$ cat src/rtl/calc_disp_pkg.sv
// Shared types and active-low segment codes for the calculator entry/display path.
// Segment bit order is dp,g,f,e,d,c,b,a; a 0 lights the segment.
package calc_disp_pkg;

  typedef enum logic [1:0] {
    S_A0   = 2'd0,
    S_OP   = 2'd1,
    S_A1   = 2'd2,
    S_SHOW = 2'd3
  } state_e;

  typedef enum logic {
    OP_ADD = 1'b0,
    OP_SUB = 1'b1
  } op_e;

  localparam logic [7:0] SEG_BLANK = 8'hFF;
  localparam logic [7:0] SEG_MINUS = 8'hBF;
  localparam logic [7:0] SEG_PLUS  = 8'h8F;
  localparam logic [7:0] SEG_EQ    = 8'hB7;
  localparam logic [7:0] SEG_ONE   = 8'hF9;

endpackage

$ cat src/rtl/calc_entry_controller_key_edge.sv
// Registered rising-edge detector for one debounced key.
// press is high for exactly one cycle per low-to-high transition of key.
module key_edge (
  input  logic clk,
  input  logic rst,
  input  logic key,
  output logic press
);

  logic key_q;
  logic key_d;

  always_comb begin
    key_d = key;
  end

  always_ff @(posedge clk) begin
    if (rst) begin
      key_q <= 1'b0;
    end else begin
      key_q <= key_d;
    end
  end

  assign press = key & ~key_q;

endmodule

$ cat src/rtl/calc_entry_controller.sv
// Sequences A0 / operator / A1 entry from the switches and latches the 4-bit result
// plus the segment codes for the operator, '=' and carry/sign digits.
module calc_entry_controller
  import calc_disp_pkg::*;
#(
  parameter int BLINK_CYCLES = 25000000,
  parameter bit SUB_NEG_MAG  = 1'b1
) (
  input  logic       clk,
  input  logic       rst,
  input  logic [3:0] sw,
  input  logic       btn_next,
  input  logic       btn_op,
  input  logic       btn_clr,
  output logic [3:0] a0,
  output logic [3:0] a1,
  output logic [7:0] op,
  output logic [7:0] eq,
  output logic [7:0] prefix,
  output logic [3:0] result,
  output logic [3:0] state_led
);

  localparam int CW = $clog2(BLINK_CYCLES + 1);

  logic next_p, op_p, clr_p;

  key_edge u_next (.clk(clk), .rst(rst), .key(btn_next), .press(next_p));
  key_edge u_op   (.clk(clk), .rst(rst), .key(btn_op),   .press(op_p));
  key_edge u_clr  (.clk(clk), .rst(rst), .key(btn_clr),  .press(clr_p));

  state_e          state_q, state_d;
  op_e             op_sel_q, op_sel_d;
  logic [3:0]      a0_q, a0_d;
  logic [3:0]      a1_q, a1_d;
  logic [3:0]      result_q, result_d;
  logic [7:0]      prefix_q, prefix_d;
  logic [CW-1:0]   blink_cnt_q, blink_cnt_d;
  logic            blink_off_q, blink_off_d;

  // A1 is taken straight from sw on the advancing edge, so the result uses sw, not a1_q.
  logic [4:0] sum;
  logic [4:0] diff;
  logic [3:0] neg_mag;
  logic       neg;

  always_comb begin
    sum     = {1'b0, a0_q} + {1'b0, sw};
    diff    = {1'b0, a0_q} - {1'b0, sw};
    neg_mag = sw - a0_q;
    neg     = (a0_q < sw);
  end

  always_comb begin
    state_d     = state_q;
    op_sel_d    = op_sel_q;
    a0_d        = a0_q;
    a1_d        = a1_q;
    result_d    = result_q;
    prefix_d    = prefix_q;
    blink_cnt_d = blink_cnt_q;
    blink_off_d = blink_off_q;

    if (clr_p) begin
      state_d     = S_A0;
      op_sel_d    = OP_ADD;
      a0_d        = 4'd0;
      a1_d        = 4'd0;
      result_d    = 4'd0;
      prefix_d    = SEG_BLANK;
      blink_cnt_d = '0;
      blink_off_d = 1'b0;
    end else begin
      unique case (state_q)
        S_A0: begin
          a0_d = sw;
          if (next_p) begin
            state_d     = S_OP;
            blink_cnt_d = '0;
            blink_off_d = 1'b0;
          end
        end
        S_OP: begin
          if (blink_cnt_q == CW'(BLINK_CYCLES - 1)) begin
            blink_cnt_d = '0;
            blink_off_d = ~blink_off_q;
          end else begin
            blink_cnt_d = blink_cnt_q + 1'b1;
          end
          if (op_p) begin
            op_sel_d = (op_sel_q == OP_ADD) ? OP_SUB : OP_ADD;
          end
          if (next_p) begin
            state_d = S_A1;
            a1_d    = sw;
          end
        end
        S_A1: begin
          a1_d = sw;
          if (next_p) begin
            state_d = S_SHOW;
            if (op_sel_q == OP_ADD) begin
              result_d = sum[3:0];
              prefix_d = sum[4] ? SEG_ONE : SEG_BLANK;
            end else if (neg) begin
              result_d = SUB_NEG_MAG ? neg_mag : diff[3:0];
              prefix_d = SEG_MINUS;
            end else begin
              result_d = diff[3:0];
              prefix_d = SEG_BLANK;
            end
          end
        end
        S_SHOW: begin
          if (next_p) begin
            state_d     = S_A0;
            op_sel_d    = OP_ADD;
            a0_d        = 4'd0;
            a1_d        = 4'd0;
            result_d    = 4'd0;
            prefix_d    = SEG_BLANK;
            blink_cnt_d = '0;
            blink_off_d = 1'b0;
          end
        end
        default: state_d = S_A0;
      endcase
    end
  end

  always_ff @(posedge clk) begin
    if (rst) begin
      state_q     <= S_A0;
      op_sel_q    <= OP_ADD;
      a0_q        <= 4'd0;
      a1_q        <= 4'd0;
      result_q    <= 4'd0;
      prefix_q    <= SEG_BLANK;
      blink_cnt_q <= '0;
      blink_off_q <= 1'b0;
    end else begin
      state_q     <= state_d;
      op_sel_q    <= op_sel_d;
      a0_q        <= a0_d;
      a1_q        <= a1_d;
      result_q    <= result_d;
      prefix_q    <= prefix_d;
      blink_cnt_q <= blink_cnt_d;
      blink_off_q <= blink_off_d;
    end
  end

  logic [7:0] op_sym;

  always_comb begin
    op_sym    = (op_sel_q == OP_SUB) ? SEG_MINUS : SEG_PLUS;
    op        = SEG_BLANK;
    eq        = SEG_BLANK;
    state_led = 4'b0001;
    unique case (state_q)
      S_A0: begin
        op        = SEG_BLANK;
        state_led = 4'b0001;
      end
      S_OP: begin
        op        = blink_off_q ? SEG_BLANK : op_sym;
        state_led = 4'b0010;
      end
      S_A1: begin
        op        = op_sym;
        state_led = 4'b0100;
      end
      S_SHOW: begin
        op        = op_sym;
        eq        = SEG_EQ;
        state_led = 4'b1000;
      end
      default: begin
        op        = SEG_BLANK;
        state_led = 4'b0001;
      end
    endcase
  end

  assign a0     = a0_q;
  assign a1     = a1_q;
  assign prefix = prefix_q;
  assign result = result_q;

endmodule

$ cat config.mk
export PLATFORM = asap7
export DESIGN_NAME = calc_entry_controller
export DESIGN_NICKNAME = d
export VERILOG_FILES = /design/src/rtl/calc_disp_pkg.sv /design/src/rtl/calc_entry_controller_key_edge.sv /design/src/rtl/calc_entry_controller.sv
export SDC_FILE = /design/constraint.sdc
export NUM_CORES = 1
export LEC_CHECK = 0
export BUFFER_PORTS_ARGS = -buffer_cell BUFx2_ASAP7_75t_R
export CORE_MARGIN = 0.75
export CORE_UTILIZATION = 35
export CORNER = WC
export CTS_CLUSTER_DIAMETER = 20
export DETAILED_ROUTE_END_ITERATION = 10
export PLACE_DENSITY_LB_ADDON = 0.12
export SLEW_MARGIN = 40
export SYNTH_ARGS = -nofsm -noshare
export SYNTH_HDL_FRONTEND = slang
export SYNTH_HIERARCHICAL = 1
export SYNTH_MINIMUM_KEEP_SIZE = 0
export SYNTH_SLANG_ARGS = --single-unit
$ cat constraint.sdc
# times in ps, capacitances in fF
create_clock -name clk -period 570 [get_ports clk]
set_clock_uncertainty 10 [all_clocks]
set_input_delay 28.5 -clock clk [delete_from_list [all_inputs] [get_ports clk]]
set_output_delay 28.5 -clock clk [all_outputs]
set_load 2 [all_outputs]
; Word-level counts from Yosys, hierarchy flattened
; Cells that the tools add are included.
[classes]
n_addsub = 4
magnitude_cmp = 1
eq_ne = 11
n_mux = 33
n_bitwise = 7
n_reduce_logical = 16
[ops]
columns = op, n
row1 = $mux W25, 2
row2 = $pmux W25 S2, 1
row3 = $mux W7, 4
row4 = $add A25 B1 Y25 const B, 1
row5 = $eq A25 B25 Y1 const B, 1
row6 = $pmux W8 S3, 1
row7 = $mux W4, 5
row8 = $mux W8, 2
row9 = $pmux W4 S2, 2
row10 = $pmux W4 S4, 1
row11 = $pmux W8 S2, 1
row12 = $ne A2 B2 Y1 const B, 6
row13 = $pmux W4 S3, 1
row14 = $reduce_and A3 Y1, 4
row15 = $mux W2, 4
row16 = $pmux W2 S4, 1
row17 = $reduce_bool A2 Y1, 4
row18 = $sub A4 B4 Y4, 2
row19 = $mux W6, 1
row20 = $reduce_or A2 Y1, 3
row21 = $add A4 B4 Y5, 1
row22 = $eq A2 B2 Y1 const B, 2
row23 = $lt A4 B4 Y1, 1
row24 = $mux W1, 4
row25 = 10 further kinds, 17
[word_totals]
ff_bits = 52
in_bits = 9
output_inout_bits = 40
word_cells = 83

; Logic depth before layout (Yosys ltp)
; Gate-level depths: netlist (run 1).
[logic_depth]
word_depth = 5
depth_mapped = 9
ltp_nobuf = 9

; Cells and area by module
; The synthesis (run 1) kept the hierarchy.
[modules_own_cells]
columns = module, instances, cells_each, area_per_inst_um2, seq_area_each_um2
row1 = calc_entry_controller, 1, 339, 39.453, 12.539
row2 = key_edge, 3, 4, 0.642, 0.292

; Worst setup path before layout (run 1)
; OpenSTA, ideal clock, no wires.
[synth_path]
path_type = reg-to-reg
from = register blink_cnt_q[0]
to = register blink_cnt_q[20]
setup_ps = 29.1
arrival_time_ps = 494.1
required_time_ps = 530.9
path_slack_ps = 36.8
stages_incl_launch_ff = 10
n_path_buf = 3
synth_period_minus_slack_ps = 533.2
path_cell_list = DFFHQNx1 > BUFx6f > OR5x1 > BUFx3 > OR4x1 > BUFx6f > OR4x1 > OR4x1 > NAND2x1 > AND3x2
[synth_via]
elab_chain_len = 3
word_cells_on_any_way = 4
cone_classes = 1 x add/sub / 1 x eq/ne / 2 x mux
[synth_rtl]
columns = element, line_no
row1 = "start, declared", calc_entry_controller.sv:38  ; logic [CW-1:0] blink_cnt_q, blink_cnt_d;
row2 = "start signal, assigned", calc_entry_controller.sv:148  ; blink_cnt_q <= blink_cnt_d;
row3 = $add A25 B1 Y25 / $eq A25 B25 Y1 (equally long branches), "calc_entry_controller.sv:88, calc_entry_controller.sv:84"
row4 = $mux W25 *, calc_entry_controller.sv:84  ; if (blink_cnt_q == CW'(BLINK_CYCLES - 1)) begin
row5 = $pmux W25 S2 *, calc_entry_controller.sv:74  ; unique case (state_q)
; Mark *: on every way between the ends. The rest lies on a longest branch, timed or not.
; A chain may end at the register's enable or synchronous reset.

; Worst setup path after layout (run 1)
[layout_path]
from = register blink_cnt_q[1]
to = register blink_cnt_q[20]
; Same word-level chain as after synthesis.

==> results.py, run 1 <==
metrics = {
    "yosys": {
        "synthCells": 351,
        "ys_seq_area_share_pct": 32.4,
        "ys_types": 35,
        "synth_area_um2": 41.4,
        "avgSynthCellArea_um2": 0.118,
        "synth_seq_cells": 46,
        "yosysWarnings": 35,
    },
    "cells_and_area": {
        "fin_cells": 471,
        "final_area_um2": 46.6,
        "drive_gt1_share_pct": 37.6,
        "nets": 404,
        "diodes": 0,
        "area_delta_synth_final_pct": 12.6,
    },
    "global_route": {
        "grt_pass1_vias": 2850,
        "grt_max_degree": 15,
        "grt_pass1_wl_um": 1310,
        "grt_usage_pct": 6.70,
        "overflow": 0,
    },
    "critical_path": {
        "reg2reg_slack_ps": 52,
        "crit_family": "simple AND/OR/NAND/NOR gates",
        "arrival_ps": 575,
        "r2r_cells": 6,
        "crit_type": "reg2reg",
        "crit_buf_inv": 0,
        "r2r_start": "blink_cnt_q[1]",
        "worst-path-max-fanout": 11,
        "cp.required_ps": 627,
        "critPathSlowestCell": "DFFHQNx1",
        "path_common_cell": "OR4x1",
        "critPathMaxStageDelay_ps": 105,
        "path_cells": "OR5x1 -> OR4x1 -> OR4x1 -> OR4x1 -> NAND2x1 -> AND3x2",
        "r2r-end": "blink_cnt_q[20]",
        "start_kind": "flop",
        "cp-end-kind": "flop",
    },
    "floorplanning": {
        "dieArea_um2": 153,
        "coreArea_um2": 117,
        "io-pin-count": 49,
        "start_util_pct": 35.3,
        "die_h_um": 12.4,
        "die_w_um": 12.4,
        "num_rows": 40,
    },
    "pwr": {
        "p_leak_nw": 580,
        "powerDensity_nw_per_um2": 3340,
        "vdd_drop_max_mv": 1.49,
    },
    "clock_tree": {
        "clock-sinks": 46,
        "cts.clk_slew.worst_paths_ps": 43,
        "cts_root_buffer": "BUFx4",
        "cts_tree": "built",
        "cts-resized-gates": 0,
        "ctsHoldBuffers": 12,
        "insertion_delay_ps": 87,
        "cts-buffers-inserted": 5,
        "htreeDepth": 2,
        "cts_setup_buffers": 0,
        "clk_path_buf_depth": 2,
    },
    "routing": {
        "drc": 0,
        "drt_first_pass_iters": 4,
        "wl_per_cell_um": 1.74,
        "viasPerCell": 6.34,
        "wl_um": 818,
        "drtAntennaViolNets": 0,
        "drt_iter0_markers": 64,
        "num_vias": 2985,
    },
    "placement": {
        "place.gp.congestion": 0.558,
        "place_inst": 450,
        "portBuffers": 32,
        "place_area_um2": 44.7,
        "hpwlAfterDp_um": 613,
    },
    "timing": {
        "final_max_slew_viol_count": 0,
        "fin_setup_tns_ps": 0,
        "slew_headroom_pct": 63.5,
        "min_period_ps": 518,
        "timing.fmax_mhz": 1930,
        "finalCritPeriodShare_pct": 90.9,
        "final-hold-violation-count": 0,
        "setup_violations": 0,
        "rsz0062_at_grt": "no",
        "tightestPinTransition_ps": 117,
    },
    "worst_hold_path": {
        "hold_depth": 3,
        "whs_endpoint": "a1[2]",
        "hp-class": "in2reg",
        "min_from": "sw[2]",
    },
    "run_status": {
        "outcome": "finished clean",
    },
    "run": {
        "drv_cap": 0,
    },
}
-- stage by stage --
stage | total power [mW] | utilization (%) | setup WS, ps | hold slack, ps
after floorplan | 0.104 | - | 36.8 | 27.3
after global placement | 0.108 | 37.8 | 58.7 | 58.2
after detailed placement | 0.108 | 38.1 | 56.2 | 58.4
after CTS | 0.157 | 39.7 | 52.6 | 0.699
after global routing | 0.161 | 39.8 | 38.8 | 3.47
final | 0.156 | 39.8 | 51.7 | 5.90
-- worst reg2reg max path, stage delays in order (launching register included) --
cell and delay (ps):
DFFHQNx1 105, OR5x1 81, OR4x1 102, OR4x1 77, OR4x1 64, NAND2x1 18
AND3x2 44
-- cells in the final DEF, fill, tap and decap left out, types with 9 or more instances in the layout --
master,n
BUFx2,52
INVx1,47
DFFHQNx1,46
AO21x1,26
AND2x2,22
OA21x2,20
NAND2x1,17
TIEHIx1,16
OR4x1,15
OR3x1,15
AND3x1,13
NOR2x1,11
OA211x2,11
OAI21x1,9
AOI21x1,9
-- flip-flops by register name, summed over array words and instances (netlist names) --
| register | flops |
|---|---|
| a0 | 4 |
| a1 | 4 |
| blink_cnt_q | 25 |
| blink_off_q | 1 |
| op_sel_q | 1 |
| prefix | 2 |
| result | 4 |
| state_q | 2 |
| u_clr/key_q | 1 |
| u_next/key_q | 1 |
| u_op/key_q | 1 |
-- synth_stat cells --
library cell,number,area share [%]
AND2x2,22,4.7
AOI211x1,1,0.42
AND3x2,1,0.25
OA211x2,11,3.1
NOR3x1,1,0.39
NOR2x1,11,2.3
AO21x1,26,5.5
AOI21x1,9,2.5
XOR2x2,5,1.9
XNOR2x2,1,0.39
OR3x1,15,3.2
INVx2,3,0.42
INVx1,47,5.0
MAJx2,6,1.9
AND2x4,6,2.1
OAI21x1,9,2.5
AO32x1,1,0.28
AO22x1,2,0.63
OR4x1,15,3.7
AND3x1,13,2.7
NAND3x1,1,0.39
DFFHQNx1,46,32
OA21x2,20,4.9
BUFx3,1,0.21
AO221x1,1,0.35
OR2x2,6,1.3
OA31x2,2,1.1
OR5x1,5,1.4
AND5x1,1,0.28
TIEHIx1,1,0.11
AND4x1,2,0.49
NAND2x1,17,3.6
BUFx2,36,6.3
FAx1,5,2.5
BUFx6f,2,0.70
-- metal layers --
layer	GRT usage [%]	vias up	wire length, um
M5	2.64	0	31
M7	0	-	0
M1	-	1205	-
M2	16.0	1605	369
M4	2.00	38	55
M6	0	0	0
M3	12.3	137	363
-- final cells by class --
class,instances,area (um2)
Clock buffer,7,0.919
Inverter,50,2.23
Clock inverter,1,0.0729
Sequential cell,46,13.4
Tap cell,80,2.33
Timing Repair Buffer,56,4.26
Fill cell,633,70.6
Tie cell,16,0.700
Multi-Input combinational cell,215,22.7
-- where the power goes --
part	switching (mW)	internal [mW]
clock network	0.0252	0.0245
logic	0.0154	0.0125
registers	0.00149	0.0760
total	0.0421	0.113
-- cells by family after synthesis --
kind of cell	synth area share, %
simple gates	26.8
buf+inv	12.6
compound gates	21.4
flops	32.4
fa+ha+maj	4.37
xor+xnor	2.33
other cells	0.106
-- how the worst max path moves through the flow --
stage	startpoint	end	cells past startpoint
after floorplan	blink_cnt_q[0]	blink_cnt_q[20]	9
after global placement	blink_cnt_q[1]	blink_cnt_q[20]	6
after detailed placement	blink_cnt_q[1]	blink_cnt_q[20]	6
after CTS	blink_cnt_q[1]	blink_cnt_q[20]	6
after global routing	blink_cnt_q[1]	blink_cnt_q[20]	6
final	blink_cnt_q[1]	blink_cnt_q[20]	6
Note: power is estimated with default switching activity, not from simulation.
==> run 2: changes to the inputs <==
--- a/config.mk
+++ b/config.mk
@@ -5,12 +5,12 @@
 export SDC_FILE = /design/constraint.sdc
 export NUM_CORES = 1
 export LEC_CHECK = 0
-export BUFFER_PORTS_ARGS = -buffer_cell BUFx2_ASAP7_75t_R
 export CORE_MARGIN = 0.75
 export CORE_UTILIZATION = 35
 export CORNER = WC
 export CTS_CLUSTER_DIAMETER = 20
 export DETAILED_ROUTE_END_ITERATION = 10
+export DONT_BUFFER_PORTS = 1
 export PLACE_DENSITY_LB_ADDON = 0.12
 export SLEW_MARGIN = 40
 export SYNTH_ARGS = -nofsm -noshare
==> run 2 against run 1 <==
Utilization down 1.5 points. Total power is 5.9% lower. Sequential power about the same. Clock power down 15%.
==> results.py, run 2 (same netlist as run 1, synthesis figures left out) <==
metrics = {
    "run_status": {
        "outcome": "finished clean",
    },
    "worst_hold_path": {
        "hp-class": "in2reg",
        "min_from": "btn_op",
    },
    "critical_path": {
        "cp-end-kind": "flop",
        "worst-path-max-fanout": 11,
        "r2r_start": "blink_cnt_q[1]",
        "critPathMaxStageDelay_ps": 105,
        "arrival_ps": 577,
        "path_common_cell": "OR4x1",
        "critPathSlowestCell": "DFFHQNx1",
        "crit_family": "simple AND/OR/NAND/NOR gates",
        "cp.required_ps": 628,
        "crit_type": "reg2reg",
        "crit_buf_inv": 0,
        "path_cells": "OR5x1 -> OR4x1 -> OR4x1 -> OR4x1 -> NAND2x1 -> AND3x2",
        "start_kind": "flop",
        "critPathLaunch": "blink_cnt_q[1]",
    },
    "clock_tree": {
        "cts_tree": "built",
        "cts.clk_slew.worst_paths_ps": 43,
        "clock-sinks": 46,
        "clk_path_buf_depth": 2,
        "cts_root_buffer": "BUFx4",
        "htreeDepth": 2,
        "cts-buffers-inserted": 5,
        "insertion_delay_ps": 87,
    },
    "global_route": {
        "grt_pass1_vias": 2699,
        "overflow": 0,
        "grt_max_degree": 19,
        "grt_pass1_wl_um": 1310,
        "grt_usage_pct": 6.80,
    },
    "placement": {
        "place_area_um2": 42.2,
        "place_inst": 418,
        "portBuffers": 0,
        "place.gp.congestion": 0.550,
        "post-place-ws_ps": 56.1,
        "hpwlAfterDp_um": 593,
    },
    "floorplanning": {
        "die_h_um": 12.4,
        "dieArea_um2": 153,
        "start_util_pct": 35.3,
        "num_rows": 40,
        "coreArea_um2": 117,
        "io-pin-count": 49,
        "die_w_um": 12.4,
    },
    "timing": {
        "final_max_slew_viol_count": 0,
        "timing.fmax_mhz": 1930,
        "final-hold-violation-count": 0,
        "rsz0062_at_grt": "no",
        "min_period_ps": 519,
        "fin_setup_tns_ps": 0,
        "slew_headroom_pct": 53.5,
        "tightestPinTransition_ps": 149,
        "setup_violations": 0,
        "worst_slack_ps": 51.3,
        "finalCritPeriodShare_pct": 91.0,
    },
    "routing": {
        "drtAntennaViolNets": 0,
        "drc": 0,
        "wl_per_cell_um": 1.80,
        "num_vias": 2857,
        "drt-m2-wl_um": 362,
        "drt_first_pass_iters": 3,
        "wl_m3_um": 366,
        "viasPerCell": 6.32,
        "drt_iter0_markers": 71,
        "wl_um": 814,
        "m4_length_um": 57,
    },
    "pwr": {
        "clkPwrFrac_pct": 29.0,
        "sw_frac_of_total_pct": 28.9,
        "powerDensity_nw_per_um2": 3260,
        "p_leak_nw": 540,
        "power_switching_mw": 0.0424,
        "vdd_drop_max_mv": 1.37,
        "power_frac_seq_pct": 52.9,
        "p_comb_share_pct": 18.1,
        "intPower_mw": 0.104,
    },
    "cells_and_area": {
        "drive_gt1_share_pct": 34.4,
        "final_cell_mix": "INVx1 (47), DFFHQNx1 (46), BUFx2 (34)",
        "final_area_um2": 44.9,
        "area_delta_synth_final_pct": 8.46,
        "top_register": "blink_cnt_q",
        "diodes": 0,
        "fin_cells": 452,
        "final_common_cell": "INVx1",
        "largest_register_ffs": 25,
        "nets": 385,
    },
    "run": {
        "drv_cap": 0,
    },
}
## run 2: cell types whose count changed in the layout (fill, tap and decap cells not counted), sizes merged
cell,change
BUF,-20
INV,+1
## run 2: worst reg2reg max path, stage by stage, from the launching register on
cell and delay [ps]:
DFFHQNx1 105, OR5x1 81, OR4x1 102, OR4x1 77
OR4x1 64, NAND2x1 18, AND3x2 44
## run 2: layout make-up
cell class              count  area (um2)
fillers                   597        72.3
tie cells                  16       0.700
repair buffers             37        2.74
flip-flops and latches     46        13.4
clock buffers               6       0.627
multi-input cells         215        22.7
inverters                  50        2.23
well taps                  80        2.33
clock inverters             2       0.146
## run 2: stage by stage
stage	utilization (%)	hold slack (ps)	power (mW)
final	38.3	11.4	0.146
after global routing	38.3	6.40	0.152
after CTS	38.3	8.54	0.148
after detailed placement	36.0	27.5	0.105
after global placement	35.8	27.6	0.104
after floorplan	-	27.3	0.104
## run 2: what timing repair did
item	4_1_cts	5_1_grt
setup buffers	0	0
endpoints found under the hold margin	27	0
gates resized for setup	0	0
hold buffers	26	0
setup endpoints to repair	0	0
## run 2: worst paths after layout
check,to,slack (ps),cells after the start
hold / removal,u_op/key_q,11,4
setup / recovery,blink_cnt_q[20],51,6
hold reg to reg,prefix[2],87,2
setup reg to reg,blink_cnt_q[20],51,6
## run 2: per-layer routing
metal / vias up / track usage, % / part of all wire, %
M1: 1168 / - / -
M2: 1534 / 16.2 / 44
M3: 120 / 12.6 / 45
M4: 35 / 2.55 / 7.0
M5: 0 / 2.15 / 3.3
M6: 0 / 0 / 0
M7: - / 0 / 0
## run 2: power groups by stage
stage	Clock [mW]	Sequential (mW)	Combinational, mW
floorplan	0	0.0805	0.0236
global placement	0	0.0807	0.0235
detailed placement	0	0.0807	0.0239
CTS	0.0437	0.0774	0.0267
global route	0.0461	0.0775	0.0281
finish	0.0425	0.0774	0.0266
==> run 3: changes to the inputs <==
--- a/config.mk
+++ b/config.mk
@@ -8,6 +8,7 @@
 export CORE_MARGIN = 0.75
 export CORE_UTILIZATION = 35
 export CORNER = WC
+export CTS_BUF_LIST = BUFx4_ASAP7_75t_R BUFx8_ASAP7_75t_R BUFx16f_ASAP7_75t_R
 export CTS_CLUSTER_DIAMETER = 20
 export DETAILED_ROUTE_END_ITERATION = 10
 export DONT_BUFFER_PORTS = 1
==> run 3 against run 2 <==
Maximum frequency fell by 0.12%. Cell count stayed put. Register-to-register slack is essentially flat. Worst setup slack got worse by 0.62 ps. First-iteration DRC count fell by 11%. Via count up 1.6%. Critical path depth unchanged. Wire length unchanged. Highest routed layer unchanged.
==> results.py, run 3 (same netlist as run 1, synthesis figures left out) <==
metrics = {
    "critical_path": {
        "path_cells": "OR5x1 -> OR4x1 -> OR4x1 -> OR4x1 -> NAND2x1 -> AND3x2",
        "critPathMaxStageDelay_ps": 106,
        "path_common_cell": "OR4x1",
        "arrival_ps": 577,
        "worst-path-max-fanout": 11,
        "start_kind": "flop",
        "cp.required_ps": 628,
        "cp-end-kind": "flop",
        "critPathLaunch": "blink_cnt_q[1]",
        "r2r_start": "blink_cnt_q[1]",
        "crit_type": "reg2reg",
        "critPathSlowestCell": "DFFHQNx1",
    },
    "clock_tree": {
        "insertion_delay_ps": 86,
        "cts_tree": "built",
        "cts_setup_buffers": 0,
        "htreeDepth": 2,
        "cts.clk_slew.worst_paths_ps": 40,
        "cts-resized-gates": 0,
        "cts_root_buffer": "BUFx4",
        "clock-sinks": 46,
        "cts-buffers-inserted": 5,
        "clk_path_buf_depth": 2,
    },
    "pwr": {
        "p_leak_nw": 542,
        "vdd_drop_max_mv": 1.26,
        "powerDensity_nw_per_um2": 3300,
    },
    "placement": {
        "portBuffers": 0,
        "place.gp.congestion": 0.550,
        "post-place-ws_ps": 56.1,
        "hpwlAfterDp_um": 593,
    },
    "global_route": {
        "overflow": 0,
        "grt_pass1_vias": 2693,
        "grt_usage_pct": 6.74,
        "grt_max_degree": 19,
        "grt_pass1_wl_um": 1310,
    },
    "cells_and_area": {
        "top_register": "blink_cnt_q",
        "area_delta_synth_final_pct": 8.60,
        "num-fill-cells": 598,
        "nets": 385,
        "final_cell_mix": "INVx1 (47), DFFHQNx1 (46), BUFx2 (34)",
        "register_area_um2": 13.4,
        "largest_register_ffs": 25,
        "final_util_pct": 38.3,
        "final_common_cell": "INVx1",
        "diodes": 0,
        "multi_input_area_um2": 22.7,
        "drive_gt1_share_pct": 34.4,
    },
    "routing": {
        "drt-m2-wl_um": 360,
        "viasPerCell": 6.42,
        "num_vias": 2903,
        "drtAntennaViolNets": 0,
        "wl_um": 814,
        "wl_per_cell_um": 1.80,
        "drc": 0,
        "wl_m3_um": 371,
        "m4_length_um": 53,
        "drt_first_pass_iters": 4,
        "drt_iter0_markers": 63,
    },
    "run": {
        "drv_cap": 0,
    },
    "worst_hold_path": {
        "min_from": "sw[3]",
        "hp-class": "in2reg",
    },
    "timing": {
        "min_period_ps": 519,
        "fin_setup_tns_ps": 0,
        "worst_slack_ps": 50.7,
        "final_max_slew_viol_count": 0,
        "timing.fmax_mhz": 1930,
        "tightestPinTransition_ps": 151,
        "rsz0062_at_grt": "no",
        "setup_violations": 0,
        "finalCritPeriodShare_pct": 91.1,
        "final-hold-violation-count": 0,
        "slew_headroom_pct": 52.8,
    },
    "floorplanning": {
        "coreArea_um2": 117,
        "die_h_um": 12.4,
        "io-pin-count": 49,
        "num_rows": 40,
        "dieArea_um2": 153,
        "die_w_um": 12.4,
        "start_util_pct": 35.3,
    },
    "run_status": {
        "outcome": "finished clean",
    },
}
==> run 3: critical path, delay by kind of cell (launching register included) <==
| family | cells | cell delay, ps |
|---|---|---|
| and+or+nand+nor | 6 | 384 |
| DFF | 1 | 106 |
==> run 3: path summary, 6_finish.rpt <==
kind / to / slack (ps) / cells after the start
max: blink_cnt_q[20] / 51 / 6
min: result[3] / 12 / 5
max reg2reg: blink_cnt_q[20] / 51 / 6
min reg2reg: prefix[2] / 87 / 2
==> run 3: timing repair <==
action                                 in CTS  in global routing
hold buffers                               25                  1
setup endpoints to repair                   0                  0
endpoints found under the hold margin      27                  1
==> run 3: layout make-up <==
type	count	area share [%]
clock buffers	6	1.52
clock inverters	2	0.324
inverters	50	4.96
multi-input cells	215	50.5
flip-flops and latches	46	29.9
well taps	80	5.19
tie cells	16	1.56
repair buffers	37	6.10
==> run 3: metrics by stage <==
stage,power (mW),hold WS (ps),area (um2),instances
after floorplan,0.104,27.3,42.0,366
after global placement,0.104,27.6,41.9,415
after detailed placement,0.105,27.5,42.2,418
after CTS,0.150,0.586,44.9,451
after global routing,0.153,7.99,44.9,452
final,0.148,11.8,44.9,452
==> run 3: power by group <==
part	internal, mW	leakage (nW)	switching (mW)
sequential	0.0759	119	0.00138
combinational	0.0115	409	0.0147
clock	0.0182	13.7	0.0261
total	0.106	542	0.0422
==> run 3: per-layer routing <==
| metal | GRT usage [%] | part of all wire, % |
|---|---|---|
| M7 | 0 | 0 |
| M6 | 0 | 0 |
| M5 | 2.43 | 3.6 |
| M4 | 2.00 | 6.5 |
| M3 | 12.5 | 46 |
| M2 | 16.2 | 44 |
